### src/rtl/mem_rr_arbiter_if.sv
// Requester, response and memory-side signals of the two-requester round-robin memory arbiter.
// The master modport is the environment side (bus masters plus the memory), slave is the arbiter.
interface mem_rr_arbiter_if #(
    parameter int unsigned WIDTH      = 16,
    parameter int unsigned ADDR_WIDTH = 6
);
    logic                  req0_valid;
    logic                  req0_wr_rd;
    logic [ADDR_WIDTH-1:0] req0_addr;
    logic [WIDTH-1:0]      req0_wdata;
    logic                  req0_gnt;

    logic                  req1_valid;
    logic                  req1_wr_rd;
    logic [ADDR_WIDTH-1:0] req1_addr;
    logic [WIDTH-1:0]      req1_wdata;
    logic                  req1_gnt;

    logic                  rsp_valid;
    logic                  rsp_id;
    logic [WIDTH-1:0]      rsp_rdata;
    logic                  rsp_err;

    logic                  mem_valid;
    logic                  mem_wr_rd;
    logic [ADDR_WIDTH-1:0] mem_addr;
    logic [WIDTH-1:0]      mem_wdata;
    logic [WIDTH-1:0]      mem_rdata;
    logic                  mem_ready;

    modport master (
        output req0_valid, req0_wr_rd, req0_addr, req0_wdata,
        output req1_valid, req1_wr_rd, req1_addr, req1_wdata,
        input  req0_gnt, req1_gnt,
        input  rsp_valid, rsp_id, rsp_rdata, rsp_err,
        input  mem_valid, mem_wr_rd, mem_addr, mem_wdata,
        output mem_rdata, mem_ready
    );

    modport slave (
        input  req0_valid, req0_wr_rd, req0_addr, req0_wdata,
        input  req1_valid, req1_wr_rd, req1_addr, req1_wdata,
        output req0_gnt, req1_gnt,
        output rsp_valid, rsp_id, rsp_rdata, rsp_err,
        output mem_valid, mem_wr_rd, mem_addr, mem_wdata,
        input  mem_rdata, mem_ready
    );
endinterface

### src/rtl/mem_rr_arbiter.sv
// Two-requester round-robin arbiter sequencing one transaction at a time into a valid/ready memory.
// Define MEM_ARB_TIMEOUT_EN to bound the wait for mem_ready to TIMEOUT cycles and report rsp_err.
module mem_rr_arbiter #(
    parameter int unsigned WIDTH      = 16,
    parameter int unsigned DEPTH      = 64,
    parameter int unsigned ADDR_WIDTH = $clog2(DEPTH),
    parameter int unsigned TIMEOUT    = 15
) (
    input  logic              clk,
    input  logic              res,
    mem_rr_arbiter_if.slave   bus
);

    typedef enum logic [1:0] {IDLE, ISSUE, RESP} state_t;

    state_t                state;
    logic                  last_gnt;
    logic                  gnt0_c;
    logic                  gnt1_c;
    logic                  tmo_hit_c;
    logic                  mem_valid_q;
    logic                  mem_wr_rd_q;
    logic [ADDR_WIDTH-1:0] mem_addr_q;
    logic [WIDTH-1:0]      mem_wdata_q;
    logic                  rsp_valid_q;
    logic                  rsp_id_q;
    logic [WIDTH-1:0]      rsp_rdata_q;

    if (TIMEOUT == 0) begin : g_timeout_chk
        $error("mem_rr_arbiter: TIMEOUT must be at least 1");
    end

    // Grants only in IDLE; on contention the requester that did not win last time goes first.
    always_comb begin
        gnt0_c = 1'b0;
        gnt1_c = 1'b0;
        if (res && state == IDLE) begin
            gnt0_c = bus.req0_valid && (!bus.req1_valid || last_gnt);
            gnt1_c = bus.req1_valid && (!bus.req0_valid || !last_gnt);
        end
    end

`ifdef MEM_ARB_TIMEOUT_EN
    localparam int unsigned CNT_W = $clog2(TIMEOUT + 1);

    logic [CNT_W-1:0] tmo_cnt;
    logic             rsp_err_q;

    assign tmo_hit_c = (state == ISSUE) && (tmo_cnt == CNT_W'(TIMEOUT - 1));

    // Counter sits at zero outside ISSUE, so it starts clean on every entry.
    always_ff @(posedge clk or negedge res) begin
        if (!res) begin
            tmo_cnt   <= '0;
            rsp_err_q <= 1'b0;
        end else begin
            if (state != ISSUE) begin
                tmo_cnt <= '0;
            end else if (!tmo_hit_c) begin
                tmo_cnt <= tmo_cnt + CNT_W'(1);
            end
            if (state == ISSUE && (bus.mem_ready || tmo_hit_c)) begin
                rsp_err_q <= !bus.mem_ready;
            end
        end
    end

    assign bus.rsp_err = rsp_err_q;
`else
    assign tmo_hit_c   = 1'b0;
    assign bus.rsp_err = 1'b0;
`endif

    // Sequencer: latch the winner, hold the memory request until ready, then pulse the response.
    always_ff @(posedge clk or negedge res) begin
        if (!res) begin
            state       <= IDLE;
            last_gnt    <= 1'b1;
            mem_valid_q <= 1'b0;
            mem_wr_rd_q <= 1'b0;
            mem_addr_q  <= '0;
            mem_wdata_q <= '0;
            rsp_valid_q <= 1'b0;
            rsp_id_q    <= 1'b0;
            rsp_rdata_q <= '0;
        end else begin
            case (state)
                IDLE: begin
                    if (gnt0_c || gnt1_c) begin
                        state       <= ISSUE;
                        last_gnt    <= gnt1_c;
                        mem_valid_q <= 1'b1;
                        mem_wr_rd_q <= gnt1_c ? bus.req1_wr_rd : bus.req0_wr_rd;
                        mem_addr_q  <= gnt1_c ? bus.req1_addr  : bus.req0_addr;
                        mem_wdata_q <= gnt1_c ? bus.req1_wdata : bus.req0_wdata;
                    end
                end
                ISSUE: begin
                    if (bus.mem_ready || tmo_hit_c) begin
                        state       <= RESP;
                        rsp_valid_q <= 1'b1;
                        rsp_id_q    <= last_gnt;
                        rsp_rdata_q <= (bus.mem_ready && !mem_wr_rd_q) ? bus.mem_rdata : '0;
                        mem_valid_q <= 1'b0;
                        mem_wr_rd_q <= 1'b0;
                        mem_addr_q  <= '0;
                        mem_wdata_q <= '0;
                    end
                end
                RESP: begin
                    state       <= IDLE;
                    rsp_valid_q <= 1'b0;
                end
                default: begin
                    state <= IDLE;
                end
            endcase
        end
    end

    assign bus.req0_gnt  = gnt0_c;
    assign bus.req1_gnt  = gnt1_c;
    assign bus.mem_valid = mem_valid_q;
    assign bus.mem_wr_rd = mem_wr_rd_q;
    assign bus.mem_addr  = mem_addr_q;
    assign bus.mem_wdata = mem_wdata_q;
    assign bus.rsp_valid = rsp_valid_q;
    assign bus.rsp_id    = rsp_id_q;
    assign bus.rsp_rdata = rsp_rdata_q;

endmodule
### src/flat_wrapper.sv
// flat-port wrapper written by rule: the top's interface ports become plain ports
module mem_rr_arbiter_flat 
#(
    parameter int unsigned WIDTH      = 16,
    parameter int unsigned DEPTH      = 64,
    parameter int unsigned ADDR_WIDTH = $clog2(DEPTH),
    parameter int unsigned TIMEOUT    = 15
)
  (clk, res, bus_req0_valid, bus_req0_wr_rd, bus_req0_addr, bus_req0_wdata, bus_req1_valid, bus_req1_wr_rd, bus_req1_addr, bus_req1_wdata, bus_req0_gnt, bus_req1_gnt, bus_rsp_valid, bus_rsp_id, bus_rsp_rdata, bus_rsp_err, bus_mem_valid, bus_mem_wr_rd, bus_mem_addr, bus_mem_wdata, bus_mem_rdata, bus_mem_ready);
  mem_rr_arbiter_if #(.WIDTH(WIDTH), .ADDR_WIDTH(ADDR_WIDTH)) bus_i ();
  input  logic clk;
  input  logic res;
  input wire logic [$bits(bus_i.req0_valid)-1:0] bus_req0_valid;
  input wire logic [$bits(bus_i.req0_wr_rd)-1:0] bus_req0_wr_rd;
  input wire logic [$bits(bus_i.req0_addr)-1:0] bus_req0_addr;
  input wire logic [$bits(bus_i.req0_wdata)-1:0] bus_req0_wdata;
  input wire logic [$bits(bus_i.req1_valid)-1:0] bus_req1_valid;
  input wire logic [$bits(bus_i.req1_wr_rd)-1:0] bus_req1_wr_rd;
  input wire logic [$bits(bus_i.req1_addr)-1:0] bus_req1_addr;
  input wire logic [$bits(bus_i.req1_wdata)-1:0] bus_req1_wdata;
  output wire logic [$bits(bus_i.req0_gnt)-1:0] bus_req0_gnt;
  output wire logic [$bits(bus_i.req1_gnt)-1:0] bus_req1_gnt;
  output wire logic [$bits(bus_i.rsp_valid)-1:0] bus_rsp_valid;
  output wire logic [$bits(bus_i.rsp_id)-1:0] bus_rsp_id;
  output wire logic [$bits(bus_i.rsp_rdata)-1:0] bus_rsp_rdata;
  output wire logic [$bits(bus_i.rsp_err)-1:0] bus_rsp_err;
  output wire logic [$bits(bus_i.mem_valid)-1:0] bus_mem_valid;
  output wire logic [$bits(bus_i.mem_wr_rd)-1:0] bus_mem_wr_rd;
  output wire logic [$bits(bus_i.mem_addr)-1:0] bus_mem_addr;
  output wire logic [$bits(bus_i.mem_wdata)-1:0] bus_mem_wdata;
  input wire logic [$bits(bus_i.mem_rdata)-1:0] bus_mem_rdata;
  input wire logic [$bits(bus_i.mem_ready)-1:0] bus_mem_ready;
  assign bus_i.req0_valid = bus_req0_valid;
  assign bus_i.req0_wr_rd = bus_req0_wr_rd;
  assign bus_i.req0_addr = bus_req0_addr;
  assign bus_i.req0_wdata = bus_req0_wdata;
  assign bus_i.req1_valid = bus_req1_valid;
  assign bus_i.req1_wr_rd = bus_req1_wr_rd;
  assign bus_i.req1_addr = bus_req1_addr;
  assign bus_i.req1_wdata = bus_req1_wdata;
  assign bus_req0_gnt = bus_i.req0_gnt;
  assign bus_req1_gnt = bus_i.req1_gnt;
  assign bus_rsp_valid = bus_i.rsp_valid;
  assign bus_rsp_id = bus_i.rsp_id;
  assign bus_rsp_rdata = bus_i.rsp_rdata;
  assign bus_rsp_err = bus_i.rsp_err;
  assign bus_mem_valid = bus_i.mem_valid;
  assign bus_mem_wr_rd = bus_i.mem_wr_rd;
  assign bus_mem_addr = bus_i.mem_addr;
  assign bus_mem_wdata = bus_i.mem_wdata;
  assign bus_i.mem_rdata = bus_mem_rdata;
  assign bus_i.mem_ready = bus_mem_ready;
  mem_rr_arbiter #(.WIDTH(WIDTH), .DEPTH(DEPTH), .ADDR_WIDTH(ADDR_WIDTH), .TIMEOUT(TIMEOUT)) u_core (.clk(clk), .res(res), .bus(bus_i));
endmodule
### config.mk
export PLATFORM = asap7
export DESIGN_NAME = mem_rr_arbiter_flat
export DESIGN_NICKNAME = d
export VERILOG_FILES = /design/src/rtl/mem_rr_arbiter_if.sv /design/src/rtl/mem_rr_arbiter.sv /design/src/flat_wrapper.sv
export SDC_FILE = /design/constraint.sdc
export NUM_CORES = 1
export LEC_CHECK = 0
export ABC_CLOCK_PERIOD_IN_PS = 150
export BUFFER_PORTS_ARGS = -buffer_cell BUFx2_ASAP7_75t_R
export CORE_MARGIN = 1.2
export CORE_UTILIZATION = 45
export CORNER = BC
export CTS_CLUSTER_SIZE = 14
export DETAILED_ROUTE_END_ITERATION = 12
export PLACE_DENSITY = 0.78
export SYNTH_ARGS = -nofsm -noshare
export SYNTH_HDL_FRONTEND = slang
export SYNTH_SLANG_ARGS = --single-unit
### constraint.sdc
# times in ps, capacitances in fF
create_clock -name clk -period 150 [get_ports clk]
set_input_delay 15 -clock clk [delete_from_list [all_inputs] [get_ports clk]]
set_output_delay 15 -clock clk [all_outputs]
set_load 10 [all_outputs]
== Word-level counts from Yosys, hierarchy flattened ==
Index checks and enable logic that the tools add are counted.

* Divide/modulo/power cells: 0
* Mux-type cells: 22
* Equal/unequal tests: 4
* $mul: 0
* Shift-type cells: 0
* Bitwise gates (word level): 0
* Reduce and logical (&&, ||, !) cells: 19
* Add/sub/neg operators: 0
* Order comparisons: 0

{| class="wikitable"
|+ Operators with widths
! cell !! count
|-
| $mux W16 || 4
|-
| $pmux W16 S2 || 1
|-
| $mux W6 || 3
|-
| $pmux W6 S2 || 1
|-
| $reduce_and A2 Y1 || 4
|-
| $mux W1 || 7
|-
| $pmux W1 S2 || 3
|-
| $logic_and A1 B1 Y1 || 4
|-
| $logic_not A1 Y1 || 4
|-
| $mux W2 || 2
|-
| $ne A2 B2 Y1 const B || 2
|-
| $pmux W2 S2 || 1
|-
| $reduce_bool A2 Y1 || 2
|-
| $logic_or A1 B1 Y1 || 3
|-
| $reduce_and A3 Y1 || 1
|-
| $eq A2 B1 Y1 const B || 1
|-
| $eq A2 B2 Y1 const B || 1
|-
| $logic_not A2 Y1 || 1
|}

* Bits of input ports: 67
* Word-level logic and storage cells: 54
* Memories: 0
* Bits in latches: 0
* Bits in writable memories: 0
* Bits in registers: 45
* Memory bits (read-only): 0

== Logic depth before layout (Yosys ltp) ==
Gate-level depths: netlist (run 1).

* Depth in word-level cells: 7
* Mapped depth: 6
* Depth with buffers taken out: 5

== Worst setup path after synthesis (run 1) ==
OpenSTA, ideal clock, no wires.

* Path type: register to register
* From: register u_core.state[0]
* To: register u_core.mem_addr_q[0] (netlist: u_core.bus.mem_addr[0])
* Arrival time: 157.1 ps
* Stages on the path, launching flop included: 7
* Setup slack: -21.7 ps
* Cells stage by stage: DFFASRHQNx1 AND3x2 OA211x2 BUFx6f BUFx12f NOR2x2 OA21x2

* Cells in the longest elaborated chain, start to end: 6
* Elaborated cells between the ends (all ways): 13

{| class="wikitable"
|+ Ends and longest elaborated chain
! item !! RTL line !! source
|-
| from (decl) || mem_rr_arbiter.sv:16 || <nowiki>state_t state;</nowiki>
|-
| from (signal assigned) || mem_rr_arbiter.sv:77 || <nowiki>state <= IDLE;</nowiki>
|-
| from (signal assigned) || mem_rr_arbiter.sv:90 || <nowiki>state <= ISSUE;</nowiki>
|-
| from (signal assigned) || mem_rr_arbiter.sv:100 || <nowiki>state <= RESP;</nowiki>
|-
| $logic_not A2 Y1 (*) || mem_rr_arbiter.sv:37 || <nowiki>if (res && state == IDLE) begin</nowiki>
|-
| $logic_and A1 B1 Y1 (*) || mem_rr_arbiter.sv:37 ||
|-
| $mux W1 (*) || mem_rr_arbiter.sv:37 ||
|-
| named net bus_req1_gnt || flat_wrapper.sv:22 || <nowiki>output wire logic [$bits(bus_i.req1_gnt)-1:0] bus_req1_gnt;</nowiki>
|-
| $mux W6 or $logic_or A1 B1 Y1 (tied branches) || mem_rr_arbiter.sv:94, mem_rr_arbiter.sv:89 ||
|-
| $mux W6 or $ne A2 B2 Y1 (tied branches) || n/a ||
|-
| $pmux W6 S2 or $reduce_and A3 Y1 (tied branches) || n/a ||
|-
| to (signal assigned) || mem_rr_arbiter.sv:94 || <nowiki>mem_addr_q <= gnt1_c ? bus.req1_addr : bus.req0_addr;</nowiki>
|-
| to (decl) || mem_rr_arbiter.sv:23 || <nowiki>logic [ADDR_WIDTH-1:0] mem_addr_q;</nowiki>
|}

Mark *: on every way through the listed nets, which the timed path passes. The rest lies on a longest branch. The select of a mux whose other input is x is not followed.
A chain may end at the register's enable or synchronous reset.

== Worst setup path after layout (run 1) ==
* From: register u_core.state[1]
* To: output port bus_req0_gnt

* Cells in the longest elaborated chain, start to end: 3

{| class="wikitable"
|+ Ends and longest elaborated chain
! item !! RTL line !! source
|-
| $logic_not A2 Y1 || mem_rr_arbiter.sv:37 ||
|-
| $logic_and A1 B1 Y1 || mem_rr_arbiter.sv:37 ||
|-
| $mux W1 || mem_rr_arbiter.sv:37 ||
|-
| to (decl) || flat_wrapper.sv:21 || <nowiki>output wire logic [$bits(bus_i.req0_gnt)-1:0] bus_req0_gnt;</nowiki>
|}

Every way passes these cells.

==> flow_summary.yaml, run 1 <==
yosys:
  syn-cell-area_um2: 35.7
  ys_types: 22
  synth_top_area_frac: 0.477
  yosysWarnings: 1
  yosysMostFrequentCell: "INVx1"
  synth.area.top_cells: "DFFASRHQNx1, AO21x1, INVx1"
  synth_cells: 274
  ys_ff_latch: 45
  post-synth-top-area-cell: "DFFASRHQNx1"
  synthArstFlopShare: 1.00
  synth_common_cells: "INVx1, AO21x1, DFFASRHQNx1"
  ys_seq_area_frac: 0.477
  syn_avg_cell_area_um2: 0.130
  synth_ff_type: "DFFASRHQNx1"
critical_path:
  worstSetupPathType: "flip-flop to output pin"
  path_max_fanout: 3
  cp.arrival_ps: 167
  cp.required_ps: 135
  critPathLaunchType: "flip-flop"
  end_kind: "output pin"
drt:
  final_antenna_net_count: 0
  via_per_inst: 5.71
  drt_pass1_iterations: 2
  drt_iter0_markers: 58
  vias: 3296
  drc: 0
  wl_um: 969
  wl_per_cell_um: 1.68
grt:
  grt_pass1_wl_um: 1500
  grt_pass1_vias: 3176
  gr-total-overflow: 0
  grt_max_degree: 46
  grt_usage: 0.0918
floorplanning:
  die_y_um: 11.3
  coreArea_um2: 76.5
  pin_count: 112
  dieArea_um2: 128
  placementRows: 32
  die_x_um: 11.3
  start_util: 0.467
place:
  port_buffers: 110
  gp_congestion: 0.514
  post_dp_cell_area_um2: 48.8
  place_hpwl_um: 642
final_layout:
  areaGrowthSynthToFinish_pct: 57.0
  finalInstanceArea_um2: 56.1
  diodes: 0
  drive_gt1_frac: 0.513
  fin_nets: 579
sta:
  setup_viol: 44
  clock_skew_ps: 3.32
  hold_slack_ps: 2.05
  max_freq_ghz: 5.50
  tightest_slew_ps: 115
  maxSlewHeadroom: 0.640
  fin_ws_ps: -31.8
  fin_crit_ps: 182
  post-route-period-util: 1.21
  rsz0062_at_grt: "yes"
  final-hold-violation-count: 0
  drv_slew: 0
cts:
  cts_buffer_depth: 2
  clk_pin_slew_ps: 30
  clk_latency_ps: 40
  root_buffer: "BUFx2"
  clock-sinks: 45
  cts_made_buffers: 5
  cts_tree: "done"
  cts_htree_levels: 2
min_path:
  min_path_type: "input pin to flip-flop"
pwr:
  p_leak_nw: 29.4
  power.total_mw: 2.78
  vdd.ir_drop.worst_mv: 11.3
  power_density_nw_per_um2: 49500
job:
  maxCapViolations: 0
outcome:
  failed_checks: "setup timing"
  status: "finished with violations"
kinds of logic (layout without fill, tap and decap cells):
logic type      count (synthesis)  in the layout  synth area share
compound gates                 92             92             0.238
buf+inv                        87            282             0.134
simple gates                   48             48             0.148
flops                          45             45             0.477
other cells                     2             46           0.00245
report_power, final:
group | internal [mW] | total, mW | switching [mW] | leakage, nW
combinational | 0.637 | 1.77 | 1.13 | 23.7
clock | 0.0839 | 0.231 | 0.148 | 0.484
sequential | 0.709 | 0.772 | 0.0633 | 5.18
total | 1.43 | 2.78 | 1.35 | 29.4
worst max-delay path, cell delays in order (launching register included):
cell,delay [ps]
DFFASRHQNx1,49
AND3x2,24
BUFx3,15
AND3x4,21
BUFx6f,16
per-stage QoR:
step           worst slack [ps]   util  std cells  setup TNS [ps]
4_1_cts                   -33.9  0.725        569            -800
2_1_floorplan             -20.6      -        318            -453
6_report                  -31.8  0.733        577            -805
5_1_grt                   -39.0  0.733        577           -1009
3_5_place_dp              -20.0  0.638        500            -433
3_3_place_gp              -19.1  0.638        500            -365
timing repair:
action / in CTS / in global routing
pin swaps: 29 / 9
setup endpoints to repair: 44 / 45
hold endpoints to repair: 56 / 9
gates cloned: 6 / 0
hold buffers: 51 / 9
resized for setup: 28 / 5
setup buffers: 4 / 0
routing by layer:
| metal | global-route usage | routed length, µm | vias up |
|---|---|---|---|
| M7 | 0 | 0 | - |
| M2 | 0.174 | 290 | 1717 |
| M4 | 0.0447 | 142 | 48 |
| M3 | 0.202 | 492 | 255 |
| M5 | 0.0261 | 43 | 0 |
| M6 | 0 | 0 | 0 |
| M1 | - | - | 1276 |
path summary, 6_finish.rpt:
| kind | from | end | slack, ps | depth (start not counted) |
|---|---|---|---|---|
| worst min register to register | u_core.state[1] | u_core.bus.rsp_valid | 42 | 1 |
| min in group asynchronous | res | u_core.bus.mem_wdata[4] | 3 | 3 |
| worst min-delay path | bus_req0_addr[1] | u_core.bus.mem_addr[1] | 2 | 4 |
| worst max register to register | u_core.state[1] | u_core.bus.mem_wdata[0] | -31 | 7 |
| max in group asynchronous | res | u_core.last_gnt | 87 | 3 |
| worst max-delay path | u_core.state[1] | bus_req0_gnt | -32 | 4 |
flip-flops by register name, summed over array words and instances (netlist names):
name                  count
u_core.bus.mem_wdata     16
u_core.bus.rsp_rdata     16
u_core.bus.mem_addr       6
u_core.state              2
u_core.bus.mem_valid      1
u_core.bus.mem_wr_rd      1
u_core.bus.rsp_id         1
u_core.bus.rsp_valid      1
u_core.last_gnt           1
cell usage in the layout (no fill, tap or decap), types with 3 or more instances in the layout:
cell         synthesis  routed
BUFx6f               1      15
AND3x1              17      16
INVx4                0       3
NAND2x1              3       3
NOR2x2              18      20
TIEHIx1              1      45
INVx1               69      69
BUFx2               13     172
BUFx3                1      13
NOR2x1               6       4
BUFx12f              2       6
OA21x2              25      25
AO21x1              64      64
DFFASRHQNx1         45      45
final cells by class:
| cell class | instances | area [µm²] |
|---|---|---|
| Timing Repair inverter | 2 | 0.146 |
| Tap cell | 64 | 1.87 |
| Sequential cell | 45 | 17.1 |
| Clock buffer | 6 | 0.539 |
| Tie cell | 46 | 2.01 |
| Fill cell | 365 | 20.4 |
| Clock inverter | 2 | 0.160 |
| Multi-Input combinational cell | 140 | 14.0 |
| Timing Repair Buffer | 202 | 17.2 |
| Inverter | 70 | 3.11 |
No activity file was read; power rests on OpenSTA's default activity.
==> run 2, diff against run 1 <==
--- a/config.mk
+++ b/config.mk
@@ -12,7 +12,8 @@
 export CORNER = BC
 export CTS_CLUSTER_SIZE = 14
 export DETAILED_ROUTE_END_ITERATION = 12
-export PLACE_DENSITY = 0.78
+export GPL_ROUTABILITY_DRIVEN = 0
+export PLACE_DENSITY = 0.79
 export SYNTH_ARGS = -nofsm -noshare
 export SYNTH_HDL_FRONTEND = slang
 export SYNTH_SLANG_ARGS = --single-unit
==> run 2 against run 1 <==
Compared with the run above:
- the flow still finishes with violations (setup timing)
- critical path depth unchanged
- sequential share of layout area increased by 0.10 points
- cell count increased by 0.35%
- clock power increased by 14%
- global-route usage decreased by 0.40 points
- non-clock buffer count increased by 1
- clock skew increased by 0.74 ps
- worst hold slack got worse by 0.35 ps
- via count decreased by 1.9%
- largest cell class is now sequential cells
- largest power group unchanged
- highest routed layer unchanged
==> flow_summary.yaml, run 2 (synthesis gave the netlist of run 1 again) <==
sta:
  tightest_slew_ps: 102
  drv_slew: 0
  clock_skew_ps: 4.05
  rsz0062_at_grt: "yes"
  post-route-period-util: 1.27
  fin_ws_ps: -40.9
  final-hold-violation-count: 0
  fin_crit_ps: 191
  maxSlewHeadroom: 0.681
  max_freq_ghz: 5.24
  setup_viol: 44
final_layout:
  areaGrowthSynthToFinish_pct: 56.5
  drive_gt1_frac: 0.513
  layout_commonest_cell: "BUFx2"
  diodes: 0
  finalInstanceArea_um2: 55.9
  final_cell_mix: "BUFx2, INVx1, AO21x1, DFFASRHQNx1, TIEHIx1"
  fin_nets: 581
  final_core_utilization: 0.731
floorplanning:
  die_x_um: 11.3
  dieArea_um2: 128
  coreArea_um2: 76.5
  start_util: 0.467
  pin_count: 112
  die_y_um: 11.3
  placementRows: 32
grt:
  grt_max_degree: 46
  grt_busiest_layer: "M3"
  gr-total-overflow: 0
  grtUsagem2: 0.170
  grt_util_m4: 0.0460
  grt_pass1_wl_um: 1450
  grt_pass1_vias: 3146
  use_m3: 0.184
  grt_usage: 0.0878
drt:
  final_antenna_net_count: 0
  wl_m4_um: 133
  wl_per_cell_um: 1.65
  vias: 3235
  drt_iter0_markers: 58
  wl_um: 958
  via_per_inst: 5.59
  drt_pass1_iterations: 3
  wl_m3_um: 468
  drc: 0
  wl_m2_um: 309
cts:
  cts_made_buffers: 5
  clk_pin_slew_ps: 34
  clock-sinks: 45
  clk_latency_ps: 41
  cts_htree_levels: 2
  cts_buffer_depth: 2
  cts_tree: "done"
  root_buffer: "BUFx2"
min_path:
  hold-path-endpoint: "u_core.bus.mem_wr_rd"
  hold_start: "bus_req0_wr_rd"
  holdPathStages: 4
  min_path_type: "input pin to flip-flop"
critical_path:
  crit_family: "flip-flops"
  r2r-start: "u_core.state[0]"
  r2r_cells: 7
  cp_common_cell: "BUFx12f"
  critical_path.slowest_cell: "DFFASRHQNx1"
  path_max_fanout: 2
  r2r_slack_ps: -37
  critPathLaunchType: "flip-flop"
  end_kind: "output pin"
  worstSetupPathType: "flip-flop to output pin"
  cp.required_ps: 135
  cp.arrival_ps: 176
  worstReg2RegEnd: "u_core.bus.mem_wdata[13]"
  worst-path-buf-inv: 2
  slowest_delay_ps: 50
  path_cells: "AND3x4 > OA211x2 > BUFx12f > BUFx12f"
outcome:
  failed_checks: "setup timing"
  status: "finished with violations"
pwr:
  vdd.ir_drop.worst_mv: 13.7
  p_leak_nw: 29.1
  power_density_nw_per_um2: 49900
job:
  maxCapViolations: 0
place:
  port_buffers: 110
  post_dp_cell_area_um2: 47.5
  place_hpwl_um: 644
## run 2: cell types whose count changed in the layout (fill, tap and decap cells not counted), sizes merged
cell  before  now
BUF      208  209
INV       74   75
## run 2: power by group
group          switching [mW]  leakage, nW  total (mW)  internal (mW)
clock                   0.161        0.593       0.263          0.102
combinational            1.13         23.3        1.76          0.630
sequential             0.0621         5.18       0.771          0.709
total                    1.35         29.1        2.79           1.44
## run 2: routing by layer
| layer | up-vias | share of wire |
|---|---|---|
| M1 | 1280 | - |
| M3 | 226 | 0.49 |
| M5 | 0 | 0.048 |
| M6 | 0 | 0 |
| M2 | 1683 | 0.32 |
| M7 | - | 0 |
| M4 | 46 | 0.14 |
## run 2: stage by stage
stage / power, mW / TNS, ps / setup WS (ps) / hold WS (ps) / cells
after floorplan: 2.08 / -453 / -20.6 / -10.8 / 318
final: 2.79 / -1261 / -40.9 / 1.70 / 579
after global placement: 2.42 / -539 / -23.4 / 34.7 / 491
after detailed placement: 2.43 / -628 / -25.8 / 35.1 / 491
after CTS: 2.75 / -1128 / -42.4 / 0.0668 / 565
after global routing: 2.87 / -1418 / -46.3 / 0.938 / 579
## run 2: worst max path at each step
| stage | startpoint | end | slack [ps] | depth (start not counted) |
|---|---|---|---|---|
| after floorplan | u_core.state[0] | u_core.bus.mem_addr[0] | -21 | 6 |
| after global placement | u_core.state[1] | u_core.bus.mem_addr[3] | -23 | 5 |
| after detailed placement | u_core.state[1] | u_core.bus.mem_wdata[2] | -26 | 5 |
| after CTS | u_core.state[0] | bus_req1_gnt | -42 | 4 |
| after global routing | u_core.state[0] | bus_req1_gnt | -46 | 4 |
| final | u_core.state[0] | bus_req1_gnt | -41 | 4 |
## run 2: worst min-delay path, stage by stage
cell and delay (ps):
BUFx2 11, INVx1 8, NOR2x2 8, OA21x2 15
## run 2: what timing repair did
item | 4_1_cts | 5_1_grt
hold endpoints to repair | 54 | 6
cloned | 4 | 4
setup endpoints to repair | 43 | 45
resized for setup | 20 | 19
pin swaps | 11 | 5
setup buffers | 6 | 4
hold buffers | 57 | 7
## run 2: cell type report
type                       count  area [µm²]
clock inverter                 2       0.190
multi-input combinational    140        14.0
timing repair inverter         3       0.190
tie                           46        2.01
inverter                      70        3.12
fill                         362        20.6
tap                           64        1.87
timing repair buffer         203        16.9
sequential                    45        17.1
clock buffer                   6       0.598
==> run 3, diff against run 2 <==
--- a/config.mk
+++ b/config.mk
@@ -5,10 +5,11 @@
 export SDC_FILE = /design/constraint.sdc
 export NUM_CORES = 1
 export LEC_CHECK = 0
+export ABC_AREA = 1
 export ABC_CLOCK_PERIOD_IN_PS = 150
 export BUFFER_PORTS_ARGS = -buffer_cell BUFx2_ASAP7_75t_R
 export CORE_MARGIN = 1.2
-export CORE_UTILIZATION = 45
+export CORE_UTILIZATION = 47
 export CORNER = BC
 export CTS_CLUSTER_SIZE = 14
 export DETAILED_ROUTE_END_ITERATION = 12
@@ -17,3 +18,4 @@
 export SYNTH_ARGS = -nofsm -noshare
 export SYNTH_HDL_FRONTEND = slang
 export SYNTH_SLANG_ARGS = --single-unit
+export TNS_END_PERCENT = 5
==> run 3 against run 2 <==
Compared with the run above:
- sequential share of layout area decreased by 3.6 points
- total power increased by 16%
- sequential power up 3.6%
- largest cell class is now multi-input combinational cells
- non-clock buffer count increased by 1
- global-route usage hardly changed
- critical path type unchanged
- the flow still finishes with violations (setup timing)
==> flow_summary.yaml, run 3 <==
outcome:
  status: "finished with violations"
  failed_checks: "setup timing"
cts:
  cts_buffer_depth: 2
  cts_htree_levels: 2
  clock-sinks: 45
  cts_tree: "done"
  clk_latency_ps: 40
  cts_made_buffers: 5
  clk_pin_slew_ps: 28
  root_buffer: "BUFx2"
floorplanning:
  placementRows: 35
  coreArea_um2: 90.3
  dieArea_um2: 145
  start_util: 0.484
  die_x_um: 12.0
  pin_count: 112
  die_y_um: 12.0
drt:
  final_antenna_net_count: 0
  via_per_inst: 5.63
  drc: 0
  wl_per_cell_um: 1.67
  vias: 3498
  drt_pass1_iterations: 3
  wl_um: 1040
  drt_iter0_markers: 51
yosys:
  ys_types: 22
  syn-cell-area_um2: 43.7
  post-synth-top-area-cell: "DFFASRHQNx1"
  synthArstFlopShare: 1.00
  syn_avg_cell_area_um2: 0.140
  synth_top_area_frac: 0.390
  synth.area.top_cells: "DFFASRHQNx1, INVx1, NAND3x1"
  ys_seq_area_frac: 0.390
  yosysWarnings: 1
  synth_ff_type: "DFFASRHQNx1"
  synth_cells: 313
  yosysMostFrequentCell: "INVx1"
  synth_common_cells: "INVx1, DFFASRHQNx1, AOI21x1, OAI21x1"
  ys_ff_latch: 45
final_layout:
  layout_commonest_cell: "BUFx2"
  areaGrowthSynthToFinish_pct: 45.2
  final_cell_mix: "BUFx2, INVx1, DFFASRHQNx1, TIEHIx1"
  finalInstanceArea_um2: 63.5
  diodes: 0
  fin_nets: 618
  finalNonFillerCells: 621
  drive_gt1_frac: 0.446
grt:
  grt_pass1_wl_um: 1710
  grt_usage: 0.0883
  grt_max_degree: 46
  gr-total-overflow: 0
  grt_pass1_vias: 3410
critical_path:
  worstReg2RegEnd: "u_core.bus.mem_wdata[15]"
  r2r_cells: 8
  end_kind: "output pin"
  worstSetupPathType: "flip-flop to output pin"
  cp.required_ps: 135
  critPathLaunchType: "flip-flop"
  endpoint: "bus_req1_gnt"
  r2r_slack_ps: -26
  r2r-start: "u_core.last_gnt"
  path_max_fanout: 2
  crit_start: "u_core.last_gnt"
  cp.arrival_ps: 164
job:
  maxCapViolations: 0
sta:
  clock_skew_ps: 3.46
  finalSetupTns_ps: -780
  maxSlewHeadroom: 0.620
  hold_slack_ps: 2.58
  rsz0062_at_grt: "yes"
  post-route-period-util: 1.20
  max_freq_ghz: 5.58
  final-hold-violation-count: 0
  setup_viol: 45
  fin_crit_ps: 179
  drv_slew: 0
  tightest_slew_ps: 122
  fin_ws_ps: -29.3
place:
  post_dp_cell_area_um2: 57.3
  port_buffers: 110
  placedCellCount: 547
  pre_cts_slack_ps: -18.4
  place_hpwl_um: 751
pwr:
  vdd.ir_drop.worst_mv: 15.7
  p_leak_nw: 30.6
  power_density_nw_per_um2: 51200
min_path:
  min_path_type: "input pin to flip-flop"
  holdPathStages: 5
## run 3: cell count changes after synthesis, moves of 17 or more
cell     before  now
AOI21x1       0   25
AND3x1       17    0
AO21x1       64    3
OA21x2       25    0
OAI21x1       1   25
NAND2x2       0   20
NAND3x1       0   23
INVx1        69   93
NOR3x1        0   23
## run 3: power breakdown
part           switching (mW)  internal (mW)
Combinational            1.52          0.695
Clock                   0.142         0.0945
Sequential             0.0650          0.734
Total                    1.73           1.52
## run 3: per-layer routing
| layer | up-vias | global-route usage | wire [µm] |
|---|---|---|---|
| M7 | - | 0 | 0 |
| M6 | 0 | 0 | 0 |
| M5 | 0 | 0.0223 | 35 |
| M4 | 45 | 0.0395 | 107 |
| M3 | 219 | 0.179 | 517 |
| M2 | 1853 | 0.189 | 377 |
| M1 | 1381 | - | - |
## run 3: repair_timing
item / 4_1_cts / 5_1_grt
pin swaps: 5 / 6
setup buffers: 4 / 2
hold buffers: 56 / 2
endpoints found under the setup margin: 46 / 47
endpoints found under the hold margin: 40 / 2
cloned: 0 / 3
gates resized for setup: 8 / 7
## run 3: cell type report
| class | instances | area [µm²] |
|---|---|---|
| clock buffer | 6 | 0.598 |
| clock inverter | 1 | 0.0729 |
| timing repair buffer | 204 | 16.7 |
| multi-input combinational | 150 | 20.4 |
| inverter | 97 | 4.45 |
| fill | 453 | 26.8 |
| tie | 46 | 2.01 |
| sequential | 45 | 17.1 |
| tap | 70 | 2.04 |
| timing repair inverter | 2 | 0.204 |
## run 3: kinds of logic (layout without fill, tap and decap cells)
kind of cell	count (synthesis)	in the layout	synth area share
DFF	45	45	0.390
other	2	46	0.00200
buffers and inverters	116	310	0.146
AOI/OAI and AO/OA	71	71	0.192
and+or+nand+nor	79	79	0.270
## run 3: per-stage QoR
step	util	total power, mW
finish	0.703	3.25
detailed placement	0.635	2.93
global route	0.703	3.35
floorplan	-	2.47
CTS	0.693	3.22
global placement	0.635	2.92
## run 3: how the worst min path moves through the flow
stage / from / to / slack [ps]
2_1_floorplan: res / u_core.last_gnt / -11
3_3_place_gp: bus_mem_rdata[8] / u_core.bus.rsp_rdata[8] / 29
3_5_place_dp: bus_mem_rdata[1] / u_core.bus.rsp_rdata[1] / 29
4_1_cts: bus_req1_wdata[2] / u_core.bus.mem_wdata[2] / 1
5_1_grt: bus_req1_wdata[4] / u_core.bus.mem_wdata[4] / 2
6_report: bus_req1_wdata[4] / u_core.bus.mem_wdata[4] / 3
## run 3: critical path: stages, from the launching register on
cell	delay, ps
DFFASRHQNx1	48
BUFx3	18
BUFx6f	12
OAI21x1	11
NOR2x1	13
BUFx6f	19
